==> src/rtl/pwm_bank_if.sv <==
// Host-side signal bundle for pwm_bank: timebase control, duty shadow writes
// and the registered PWM outputs.
interface pwm_bank_if #(
   parameter int unsigned CHANNELS = 4,
   parameter int unsigned WIDTH    = 10
);
   localparam int unsigned ChW = (CHANNELS > 1) ? $clog2(CHANNELS) : 1;

   logic                en;
   logic                mode;
   logic [WIDTH-1:0]    period;
   logic                wr_en;
   logic [ChW-1:0]      wr_ch;
   logic [WIDTH-1:0]    wr_duty;
   logic [CHANNELS-1:0] pwm_out;
   logic                cycle_start;

   modport master (
      output en, mode, period, wr_en, wr_ch, wr_duty,
      input  pwm_out, cycle_start
   );

   modport slave (
      input  en, mode, period, wr_en, wr_ch, wr_duty,
      output pwm_out, cycle_start
   );
endinterface

==> src/rtl/pwm_bank.sv <==
// Multi-channel PWM on a shared up / up-down timebase with shadowed duty,
// period and mode that only take effect at a cycle boundary.
module pwm_bank #(
   parameter int unsigned         CHANNELS = 4,
   parameter int unsigned         WIDTH    = 10,
   parameter logic [CHANNELS-1:0] INVERT   = '0
) (
   input logic        clk,
   input logic        rst,
   pwm_bank_if.slave  bus
);
   localparam int unsigned      ChW = (CHANNELS > 1) ? $clog2(CHANNELS) : 1;
   localparam logic [WIDTH-1:0] One = WIDTH'(1);

   typedef enum logic {StUp, StDown} dir_e;

   dir_e                             dir_q, dir_d;
   logic [WIDTH-1:0]                 cnt_q, cnt_d;
   logic [WIDTH-1:0]                 per_act_q, per_eff;
   logic                             mode_act_q, mode_eff;
   logic [CHANNELS-1:0][WIDTH-1:0]   duty_sh_q, duty_sh_d;
   logic [CHANNELS-1:0][WIDTH-1:0]   duty_act_q, duty_eff;
   logic [CHANNELS-1:0]              pwm_q, pwm_d;
   logic                             cs_q, cs_d;
   logic                             boundary;

   assign boundary = bus.en && (cnt_q == '0) && (dir_q == StUp);

   // On the boundary clock the freshly loaded values already govern this clock.
   always_comb begin
      per_eff  = boundary ? bus.period : per_act_q;
      mode_eff = boundary ? bus.mode   : mode_act_q;
      duty_eff = boundary ? duty_sh_q  : duty_act_q;
   end

   always_ff @(posedge clk) begin
      if (rst) begin
         dir_q      <= StUp;
         cnt_q      <= '0;
         per_act_q  <= '0;
         mode_act_q <= 1'b0;
         duty_sh_q  <= '0;
         duty_act_q <= '0;
         pwm_q      <= INVERT;
         cs_q       <= 1'b0;
      end else begin
         dir_q     <= dir_d;
         cnt_q     <= cnt_d;
         duty_sh_q <= duty_sh_d;
         pwm_q     <= pwm_d;
         cs_q      <= cs_d;
         if (boundary) begin
            per_act_q  <= bus.period;
            mode_act_q <= bus.mode;
            duty_act_q <= duty_sh_q;
         end
      end
   end

   always_comb begin
      cnt_d = cnt_q;
      dir_d = dir_q;
      if (!bus.en || (per_eff == '0)) begin
         cnt_d = '0;
         dir_d = StUp;
      end else if (!mode_eff) begin
         cnt_d = (cnt_q == per_eff) ? '0 : cnt_q + One;
         dir_d = StUp;
      end else if (dir_q == StUp) begin
         if (cnt_q == per_eff) begin
            cnt_d = per_eff - One;
            // per==1 turns straight back to zero, which is the next boundary.
            dir_d = (per_eff == One) ? StUp : StDown;
         end else begin
            cnt_d = cnt_q + One;
         end
      end else begin
         cnt_d = cnt_q - One;
         dir_d = (cnt_q == One) ? StUp : StDown;
      end
   end

   always_comb begin
      duty_sh_d = duty_sh_q;
      for (int i = 0; i < CHANNELS; i++) begin
         if (bus.wr_en && (bus.wr_ch == ChW'(i))) duty_sh_d[i] = bus.wr_duty;
      end
   end

   always_comb begin
      pwm_d = INVERT;
      cs_d  = 1'b0;
      if (bus.en) begin
         cs_d = boundary;
         for (int i = 0; i < CHANNELS; i++) begin
            pwm_d[i] = (cnt_q < duty_eff[i]) ^ INVERT[i];
         end
      end
   end

   assign bus.pwm_out     = pwm_q;
   assign bus.cycle_start = cs_q;
endmodule

==> src/flat_wrapper.sv <==
// flat-port wrapper written by rule: the top's interface ports become plain ports
module pwm_bank_flat 
#(
   parameter int unsigned         CHANNELS = 4,
   parameter int unsigned         WIDTH    = 10,
   parameter logic [CHANNELS-1:0] INVERT   = '0
)
  (clk, rst, bus_en, bus_mode, bus_period, bus_wr_en, bus_wr_ch, bus_wr_duty, bus_pwm_out, bus_cycle_start);
  pwm_bank_if #(.CHANNELS(CHANNELS), .WIDTH(WIDTH)) bus_i ();
  input logic clk;
  input logic rst;
  input wire logic [$bits(bus_i.en)-1:0] bus_en;
  input wire logic [$bits(bus_i.mode)-1:0] bus_mode;
  input wire logic [$bits(bus_i.period)-1:0] bus_period;
  input wire logic [$bits(bus_i.wr_en)-1:0] bus_wr_en;
  input wire logic [$bits(bus_i.wr_ch)-1:0] bus_wr_ch;
  input wire logic [$bits(bus_i.wr_duty)-1:0] bus_wr_duty;
  output wire logic [$bits(bus_i.pwm_out)-1:0] bus_pwm_out;
  output wire logic [$bits(bus_i.cycle_start)-1:0] bus_cycle_start;
  assign bus_i.en = bus_en;
  assign bus_i.mode = bus_mode;
  assign bus_i.period = bus_period;
  assign bus_i.wr_en = bus_wr_en;
  assign bus_i.wr_ch = bus_wr_ch;
  assign bus_i.wr_duty = bus_wr_duty;
  assign bus_pwm_out = bus_i.pwm_out;
  assign bus_cycle_start = bus_i.cycle_start;
  pwm_bank #(.CHANNELS(CHANNELS), .WIDTH(WIDTH), .INVERT(INVERT)) u_core (.clk(clk), .rst(rst), .bus(bus_i));
endmodule
==> config.mk <==
export PLATFORM = ihp-sg13g2
export DESIGN_NAME = pwm_bank_flat
export DESIGN_NICKNAME = d
export VERILOG_FILES = /design/src/rtl/pwm_bank_if.sv /design/src/rtl/pwm_bank.sv /design/src/flat_wrapper.sv
export SDC_FILE = /design/constraint.sdc
export NUM_CORES = 1
export LEC_CHECK = 0
export ABC_AREA = 1
export BUFFER_PORTS_ARGS = -buffer_cell sg13g2_buf_2
export CAP_MARGIN = 25
export CELL_PAD_IN_SITES_DETAIL_PLACEMENT = 1
export CELL_PAD_IN_SITES_GLOBAL_PLACEMENT = 1
export CORE_MARGIN = 20
export CORE_UTILIZATION = 40
export CTS_CLUSTER_DIAMETER = 60
export CTS_CLUSTER_SIZE = 7
export DETAILED_ROUTE_END_ITERATION = 7
export PLACE_DENSITY_LB_ADDON = 0.3
export SKIP_LAST_GASP = 1
export SYNTH_ARGS = -nofsm -noshare
export SYNTH_HDL_FRONTEND = slang
export SYNTH_SLANG_ARGS = --single-unit
==> constraint.sdc <==
create_clock -name clk -period 2.4 [get_ports clk]
set_input_delay 0.48 -clock clk [delete_from_list [all_inputs] [get_ports clk]]
set_output_delay 0.48 -clock clk [all_outputs]
set_load 0.02 [all_outputs]
==> flow_summary.yaml, run 1 <==
outcome:
  status: "complete, but fails checks"
  violated_checks: "max-fanout violations"
synthesis:
  avgSynthCellArea_sq_um: 14.1
  ys_seq_elements: 107
  ys_seq_area_share_pct: 48.2
  synth_top_cells_by_area: "sg13g2_dfrbpq_1 48%, sg13g2_nand2_1 8.5%, sg13g2_nor2_1 7.7%"
  yosys.area.top_type_share_pct: 48.2
  syn-instance-count: 773
  synthesis.area_sq_mm: 0.0109
  synth_cell_type_count: 30
  yosys_warn_count: 1
  largest_area_contributor_in_the_netlist: "sg13g2_dfrbpq_1"
sta:
  worstMarginPinSlew_ps: 374
  finalCriticalPeriod_ps: 2110
  timing.setup.tns_ps: 0
  worst_slew_margin_rel_pct: 85.1
  clock-skew-final_ps: 20.0
  period_share_pct: 87.9
  final_hold_viol_count: 0
  clock.fmax_ghz: 0.474
  rsz0062_at_grt: "false"
  max_fanout_violation_count: 1
  setup_viol: 0
  timing_max_transition_violations_final: 0
clock_network:
  cts.reportedPaths.clkPinSlew_ps: 30
  post_cts.repair.setup_buffers: 0
  htree_num_levels: 4
  number_of_buffers_inserted_during_clock_tree_synthesis: 17
  ctsLongestPathBuffers: 2
  hold_buffers: 0
  worst_skew_pair.late_latency_ps: 310
  cts_tree: "done"
  ctsRootBufferMaster: "sg13g2_buf_8"
  cts.sinks: 107
  ctsResizeCount: 0
critical_path:
  crit_required_ps: 2590
  end_kind: "register"
  r2r_cells: 14
  reg2reg_to: "u_core.cnt_q[5]"
  cp_max_fo: 8
  worstSetupPathType: "reg2reg"
  crit-reg2reg-launch: "u_core.cnt_q[0]"
  reg2reg_slack_ps: 290
  critical_path_arrival_ps: 2290
  startpoint_types: "register"
layout:
  layout_commonest_cell: "sg13g2_nand2_1"
  final_cell_area_sq_mm: 0.0127
  layout.cells.most_common_list: "128 x sg13g2_nand2_1, 116 x sg13g2_nor2_1, 107 x sg13g2_dfrbpq_1, 107 x sg13g2_tiehi, 80 x sg13g2_a21oi_1"
  layout-area-overhead-vs-synth_pct: 16.9
  fin_cells: 951
  layout-drive-gt1-share_pct: 7.89
  nNetsFinal: 975
  antenna_cells: 0
drt:
  detailroute.via_count: 5071
  detailedRoute.firstIterationViolations: 187
  routedWlPerCell_microns: 22.6
  route.detailed.drc: 0
  first_pass_iters: 4
  viasPerCell: 5.33
  route.antenna.remaining_nets: 0
  detail_route.wirelength_microns: 21500
place:
  post-place-cells: 929
  dp_hpwl_microns: 17300
  place_area_sq_mm: 0.0119
  quantity_of_i_o_buffers_inserted_on_ports: 31
  gp_routability_congestion: 0.489
pwr:
  power_leakage_nw: 801
  power-per-cell-area_mw_per_mm2: 356
  vdd_ir_drop_max_mv: 11.0
global_routing:
  globalRoute.totalOverflow: 0
  antenna_found_initial: 0
  grt_pass1_wl_microns: 34300
  grt_max_degree: 17
  grt_pass1_vias: 5453
  track_usage_pct: 7.06
die:
  dieWidth_microns: 205
  die_height_microns: 205
  taps: 0
  fp.dieArea_sq_mm: 0.0420
  initial_utilization_pct: 41.6
  design.portCount: 32
  core_region_area_sq_mm: 0.0261
  placementRows: 42
worst_hold_path:
  tightest_hold_check_type: "reg2reg"
  hold_worst_path_end: "u_core.duty_sh_q[6]"
  worst_hold_startpoint: "u_core.duty_sh_q[6]"
  timing.hold.worst_path_depth: 2
job:
  timing.max_cap.violations: 0
[synthesized netlist by cell type]
master and instances:
sg13g2_a21oi_1 80, sg13g2_a21oi_2 1, sg13g2_a22oi_1 9, sg13g2_and3_1 4
sg13g2_buf_1 25, sg13g2_buf_2 6, sg13g2_buf_4 8, sg13g2_buf_8 4
sg13g2_dfrbpq_1 107, sg13g2_inv_1 69, sg13g2_inv_2 3, sg13g2_inv_4 1
sg13g2_inv_8 1, sg13g2_nand2_1 128, sg13g2_nand2_2 9, sg13g2_nand2b_1 44
sg13g2_nand3_1 37, sg13g2_nand3b_1 4, sg13g2_nand4_1 3, sg13g2_nor2_1 116
sg13g2_nor2_2 4, sg13g2_nor2b_1 4, sg13g2_nor2b_2 1, sg13g2_nor3_1 9
sg13g2_nor3_2 1, sg13g2_nor4_1 5, sg13g2_o21ai_1 67, sg13g2_tiehi 1
sg13g2_xnor2_1 20, sg13g2_xor2_1 2
[logic make-up (layout without fill, tap and decap cells)]
group / count (synthesis) / count (layout) / share of synthesized area, %
other: 1 / 107 / 0.0668
and+or+nand+nor: 369 / 369 / 27.4
buffers and inverters: 117 / 189 / 8.03
AOI/OAI and AO/OA: 157 / 157 / 13.3
DFF: 107 / 107 / 48.2
xor gates and xnor gates: 22 / 22 / 2.94
[final cells by class]
type | count | area, sq um
fillers | 1891 | 13400
tie cells | 107 | 777
repair buffers | 93 | 742
clock inverters | 5 | 27.2
clock buffers | 17 | 749
flip-flops and latches | 107 | 5240
multi-input cells | 548 | 4750
inverters | 74 | 426
[registers in the layout, summed over array words and instances (netlist names)]
signal	count
u_core.duty_act_q	40
u_core.cnt_q	10
u_core.duty_sh_q	40
u_core.mode_act_q	1
u_core.dir_q	1
u_core.per_act_q	10
u_core.bus.cycle_start	1
u_core.bus.pwm_out	4
[per-layer routing]
metal / GRT usage [%] / wire length (microns) / vias to the layer above
Metal5: 0 / 0 / -
Metal3: 11.1 / 9260 / 35
Metal4: 0 / 139 / 0
Metal1: - / - / 2808
Metal2: 17.9 / 12100 / 2228
[metrics by stage]
stage	hold slack [ps]	setup WS, ps	power (mW)	utilization (%)
floorplan	266	597	2.88	-
CTS	308	278	4.56	48.6
detailed placement	299	167	3.01	45.7
global placement	295	164	3.00	45.7
finish	300	291	4.53	48.6
global route	323	60.0	4.70	48.6
[worst max path at each step]
stage                     depth (start not counted)             from  slack [ps]               to
final                                            14  u_core.cnt_q[0]         290  u_core.cnt_q[5]
after global routing                             14  u_core.cnt_q[0]          60  u_core.cnt_q[5]
after CTS                                        14  u_core.cnt_q[0]         280  u_core.cnt_q[5]
after detailed placement                         15           bus_en         170  u_core.cnt_q[5]
after global placement                           15           bus_en         160  u_core.cnt_q[1]
after floorplan                                  15           bus_en         600  u_core.cnt_q[1]
[power breakdown]
group | internal (mW) | switching [mW]
registers | 2.53 | 0.0210
clock network | 1.01 | 0.533
logic | 0.154 | 0.286
total | 3.69 | 0.839
[critical path: stages (launching register included)]
cell and delay [ps]:
sg13g2_dfrbpq_1 200, sg13g2_inv_2 100, sg13g2_nand3_1 180, sg13g2_nor3_2 200, sg13g2_buf_2 170, sg13g2_buf_1 120
sg13g2_nand3_1 90, sg13g2_nand2_1 110, sg13g2_nand2_2 100, sg13g2_nor3_1 230, sg13g2_nand2_1 130, sg13g2_nand2_2 90
sg13g2_inv_2 100, sg13g2_o21ai_1 80, sg13g2_a21oi_1 70
No activity file was read; power rests on OpenSTA's default activity.
==> run 2, diff against run 1 <==
--- a/config.mk
+++ b/config.mk
@@ -8,8 +8,6 @@
 export ABC_AREA = 1
 export BUFFER_PORTS_ARGS = -buffer_cell sg13g2_buf_2
 export CAP_MARGIN = 25
-export CELL_PAD_IN_SITES_DETAIL_PLACEMENT = 1
-export CELL_PAD_IN_SITES_GLOBAL_PLACEMENT = 1
 export CORE_MARGIN = 20
 export CORE_UTILIZATION = 40
 export CTS_CLUSTER_DIAMETER = 60
==> flow_summary.yaml, run 2 (synthesis gave the netlist of run 1 again) <==
outcome:
  status: "complete, but fails checks"
  violated_checks: "max-fanout violations"
layout:
  nNetsFinal: 966
  final_cell_area_sq_mm: 0.0127
  reg.largest.list: "u_core.duty_act_q: 40 flops, u_core.duty_sh_q: 40 flops"
  final_core_utilization_pct: 48.4
  antenna_cells: 0
  fin_cells: 942
  layout-drive-gt1-share_pct: 7.64
  layout.cells.most_common_list: "128 x sg13g2_nand2_1, 116 x sg13g2_nor2_1, 107 x sg13g2_dfrbpq_1, 107 x sg13g2_tiehi, 80 x sg13g2_a21oi_1"
  layout-area-overhead-vs-synth_pct: 16.4
  layout_commonest_cell: "sg13g2_nand2_1"
critical_path:
  end_kind: "register"
  worstSetupPathType: "reg2reg"
  cp_max_fo: 7
  crit_required_ps: 2570
  critical_path_arrival_ps: 2330
  startpoint_types: "register"
clock_network:
  ctsLongestPathBuffers: 2
  post_cts.repair.setup_buffers: 0
  ctsRootBufferMaster: "sg13g2_buf_8"
  ctsResizeCount: 0
  htree_num_levels: 4
  number_of_buffers_inserted_during_clock_tree_synthesis: 17
  worst_skew_pair.late_latency_ps: 300
  hold_buffers: 0
  cts_tree: "done"
  cts.sinks: 107
  cts.reportedPaths.clkPinSlew_ps: 30
die:
  placementRows: 42
  design.portCount: 32
  fp.dieArea_sq_mm: 0.0420
  taps: 0
  initial_utilization_pct: 41.6
  die_height_microns: 205
  dieWidth_microns: 205
  core_region_area_sq_mm: 0.0261
drt:
  detail_route.wirelength_microns: 20000
  detailedRoute.firstIterationViolations: 173
  first_pass_iters: 4
  routedWlPerCell_microns: 21.3
  viasPerCell: 5.37
  route.antenna.remaining_nets: 0
  detailroute.via_count: 5054
  route.detailed.drc: 0
pwr:
  total_power_consumption_mw: 4.50
  power-per-cell-area_mw_per_mm2: 356
  vdd_ir_drop_max_mv: 9.54
  power_leakage_nw: 892
sta:
  worst_slew_margin_rel_pct: 81.6
  max_fanout_violation_count: 1
  rsz0062_at_grt: "false"
  clock.fmax_ghz: 0.462
  finalCriticalPeriod_ps: 2160
  worstMarginPinSlew_ps: 462
  final_hold_viol_count: 0
  timing.setup.tns_ps: 0
  clock-skew-final_ps: 3.54
  period_share_pct: 90.1
  timing_max_transition_violations_final: 0
  setup_viol: 0
worst_hold_path:
  tightest_hold_check_type: "reg2reg"
global_routing:
  grtUsagemetal4_pct: 0
  grt_pass1_wl_microns: 31900
  top_usage_layer: "Metal2"
  grt_use_metal2_pct: 16.5
  gr-usage-metal3_pct: 10.4
  globalRoute.totalOverflow: 0
  grt_max_degree: 17
  track_usage_pct: 6.58
  grt_pass1_vias: 5165
  antenna_found_initial: 0
place:
  place_area_sq_mm: 0.0119
  gp_routability_congestion: 0.496
  quantity_of_i_o_buffers_inserted_on_ports: 31
  dp_hpwl_microns: 15700
  post-place-cells: 920
job:
  timing.max_cap.violations: 0
run 2: worst paths after layout:
path                            cells past startpoint             endpoint  slack [ps]                 from
worst min-delay path                                2  u_core.duty_sh_q[1]         300  u_core.duty_sh_q[1]
worst min register to register                      2  u_core.duty_sh_q[1]         300  u_core.duty_sh_q[1]
worst max-delay path                               14      u_core.cnt_q[3]         240      u_core.cnt_q[2]
worst max register to register                     14      u_core.cnt_q[3]         240      u_core.cnt_q[2]
run 2: routing by layer:
metal | up-vias | routed length, microns
Metal5 | - | 0
Metal4 | 0 | 309
Metal3 | 65 | 8630
Metal2 | 2201 | 11100
Metal1 | 2788 | -
run 2: area by class of cell:
class	count	area, sq um
fillers	1600	13500
flip-flops and latches	107	5240
multi-input cells	548	4750
tie cells	107	777
clock buffers	17	749
repair buffers	84	686
inverters	74	426
clock inverters	5	27.2
run 2: metrics by stage:
stage / hold WS, ps / setup slack, ps
after detailed placement: 298 / 212
after CTS: 308 / 237
after floorplan: 266 / 597
after global routing: 331 / 30.1
final: 300 / 237
after global placement: 288 / 256
run 2: where the power goes:
| group | switching, mW | internal (mW) |
|---|---|---|
| Sequential | 0.0205 | 2.53 |
| Clock | 0.521 | 1.00 |
| Combinational | 0.275 | 0.152 |
| Total | 0.817 | 3.69 |
run 2: critical path: stages (launching register included):
cell             delay [ps]
sg13g2_dfrbpq_1         220
sg13g2_inv_1            130
sg13g2_nand3_1          210
sg13g2_nor3_2           310
sg13g2_buf_8            160
sg13g2_nand3_1          130
sg13g2_nand3_1           80
sg13g2_nand2_1           70
sg13g2_nor2_1            70
sg13g2_nand3_1          140
sg13g2_nor2b_2          130
sg13g2_inv_2            100
sg13g2_nor2_2           130
sg13g2_nand2_1           70
sg13g2_a21oi_1           90
==> run 3, diff against run 2 <==
--- a/config.mk
+++ b/config.mk
@@ -10,6 +10,7 @@
 export CAP_MARGIN = 25
 export CORE_MARGIN = 20
 export CORE_UTILIZATION = 40
+export CTS_BUF_LIST = sg13g2_buf_4 sg13g2_buf_8
 export CTS_CLUSTER_DIAMETER = 60
 export CTS_CLUSTER_SIZE = 7
 export DETAILED_ROUTE_END_ITERATION = 7
==> flow_summary.yaml, run 3 (synthesis gave the netlist of run 1 again) <==
sta:
  setup_viol: 0
  worst_slew_margin_rel_pct: 80.8
  rsz0062_at_grt: "false"
  clock-skew-final_ps: 5.70
  timing_max_transition_violations_final: 0
  whs_ps: 305
  max_fanout_violation_count: 1
  period_share_pct: 89.7
  worstMarginPinSlew_ps: 482
  timing.setup.tns_ps: 0
  finalCriticalPeriod_ps: 2150
  final_hold_viol_count: 0
  clock.fmax_ghz: 0.465
critical_path:
  crit_required_ps: 2510
  cp_max_fo: 7
  reg2reg_to: "u_core.cnt_q[8]"
  end_kind: "register"
  reg2reg_slack_ps: 250
  cp-startpoint: "u_core.cnt_q[2]"
  startpoint_types: "register"
  r2r_cells: 14
  crit-reg2reg-launch: "u_core.cnt_q[2]"
  critical_path_arrival_ps: 2270
  worstSetupPathType: "reg2reg"
drt:
  detail_route.wirelength_microns: 19900
  detailroute.via_count: 5071
  routedWlPerCell_microns: 21.1
  wl_metal2_microns: 11000
  route.detailed.drc: 0
  detailedRoute.firstIterationViolations: 179
  route.antenna.remaining_nets: 0
  metal4_length_microns: 369
  first_pass_iters: 4
  viasPerCell: 5.38
  detailroute.wirelength.metal3_microns: 8590
global_routing:
  grt_max_degree: 17
  track_usage_pct: 6.54
  grt_pass1_wl_microns: 31700
  antenna_found_initial: 0
  globalRoute.totalOverflow: 0
  grt_pass1_vias: 5142
outcome:
  violated_checks: "max-fanout violations"
  status: "complete, but fails checks"
layout:
  layout_commonest_cell: "sg13g2_nand2_1"
  reg.largest.list: "u_core.duty_act_q: 40 flops, u_core.duty_sh_q: 40 flops"
  fillcell_total: 1640
  final_cell_area_sq_mm: 0.0123
  final_core_utilization_pct: 47.1
  layout-area-overhead-vs-synth_pct: 13.2
  nNetsFinal: 966
  antenna_cells: 0
  layout-drive-gt1-share_pct: 7.64
  layout.cells.most_common_list: "128 x sg13g2_nand2_1, 116 x sg13g2_nor2_1, 107 x sg13g2_dfrbpq_1, 107 x sg13g2_tiehi, 80 x sg13g2_a21oi_1"
die:
  taps: 0
  design.portCount: 32
  core_region_area_sq_mm: 0.0261
  fp.dieArea_sq_mm: 0.0420
  dieWidth_microns: 205
  placementRows: 42
  die_height_microns: 205
  initial_utilization_pct: 41.6
clock_network:
  ctsResizeCount: 0
  post_cts.repair.setup_buffers: 0
  ctsLongestPathBuffers: 2
  number_of_buffers_inserted_during_clock_tree_synthesis: 17
  hold_buffers: 0
  worst_skew_pair.late_latency_ps: 240
  htree_num_levels: 4
  ctsRootBufferMaster: "sg13g2_buf_8"
  cts.reportedPaths.clkPinSlew_ps: 40
  cts_tree: "done"
  cts.sinks: 107
pwr:
  power_leakage_nw: 900
  power-per-cell-area_mw_per_mm2: 320
  total_power_consumption_mw: 3.94
  vdd_ir_drop_max_mv: 4.19
job:
  timing.max_cap.violations: 0
worst_hold_path:
  worst_hold_startpoint: "u_core.duty_sh_q[26]"
  timing.hold.worst_path_depth: 2
  hold_worst_path_end: "u_core.duty_sh_q[26]"
  tightest_hold_check_type: "reg2reg"
place:
  gp_routability_congestion: 0.496
  place_area_sq_mm: 0.0119
  quantity_of_i_o_buffers_inserted_on_ports: 31
  dp_hpwl_microns: 15700
## run 3: worst max-delay path, cell delays in order (launching register included)
cell	delay, ps
sg13g2_dfrbpq_1	220
sg13g2_inv_1	120
sg13g2_nand3_1	220
sg13g2_nor3_2	310
sg13g2_buf_8	160
sg13g2_nand3_1	150
sg13g2_nand3_1	80
sg13g2_nand2_1	60
sg13g2_nor2_1	70
sg13g2_nand3_1	130
sg13g2_nor2b_2	130
sg13g2_inv_2	100
sg13g2_nor2_2	130
sg13g2_nand2_1	80
sg13g2_a21oi_1	80
## run 3: how the worst max path moves through the flow
stage / endpoint / slack, ps / cells after the start
2_1_floorplan: u_core.cnt_q[1] / 600 / 15
3_3_place_gp: u_core.cnt_q[3] / 260 / 16
3_5_place_dp: u_core.cnt_q[2] / 210 / 16
4_1_cts: u_core.cnt_q[2] / 250 / 14
5_1_grt: u_core.cnt_q[4] / 20 / 14
6_report: u_core.cnt_q[8] / 250 / 14
## run 3: layout make-up
type                    count  area (sq um)  share of cell area [%]
clock buffers              17           401                    3.26
repair buffers             84           686                    5.57
clock inverters             5          27.2                   0.221
tie cells                 107           777                    6.31
flip-flops and latches    107          5240                    42.6
inverters                  74           426                    3.46
multi-input cells         548          4750                    38.6
## run 3: per-layer routing
layer	track usage, %	share of wire [%]	vias up
Metal3	10.3	43	77
Metal1	-	-	2792
Metal4	0	1.9	2
Metal2	16.5	55	2200
Metal5	0	0.0050	-
## run 3: stage by stage
step	setup WS, ps	std cells
final	248	942
after global routing	23.3	942
after CTS	245	942
after detailed placement	212	920
after global placement	256	920
after floorplan	597	879
## run 3: where the power goes
group	internal, mW	switching, mW
Clock	0.523	0.442
Combinational	0.152	0.275
Sequential	2.53	0.0203
Total	3.20	0.737
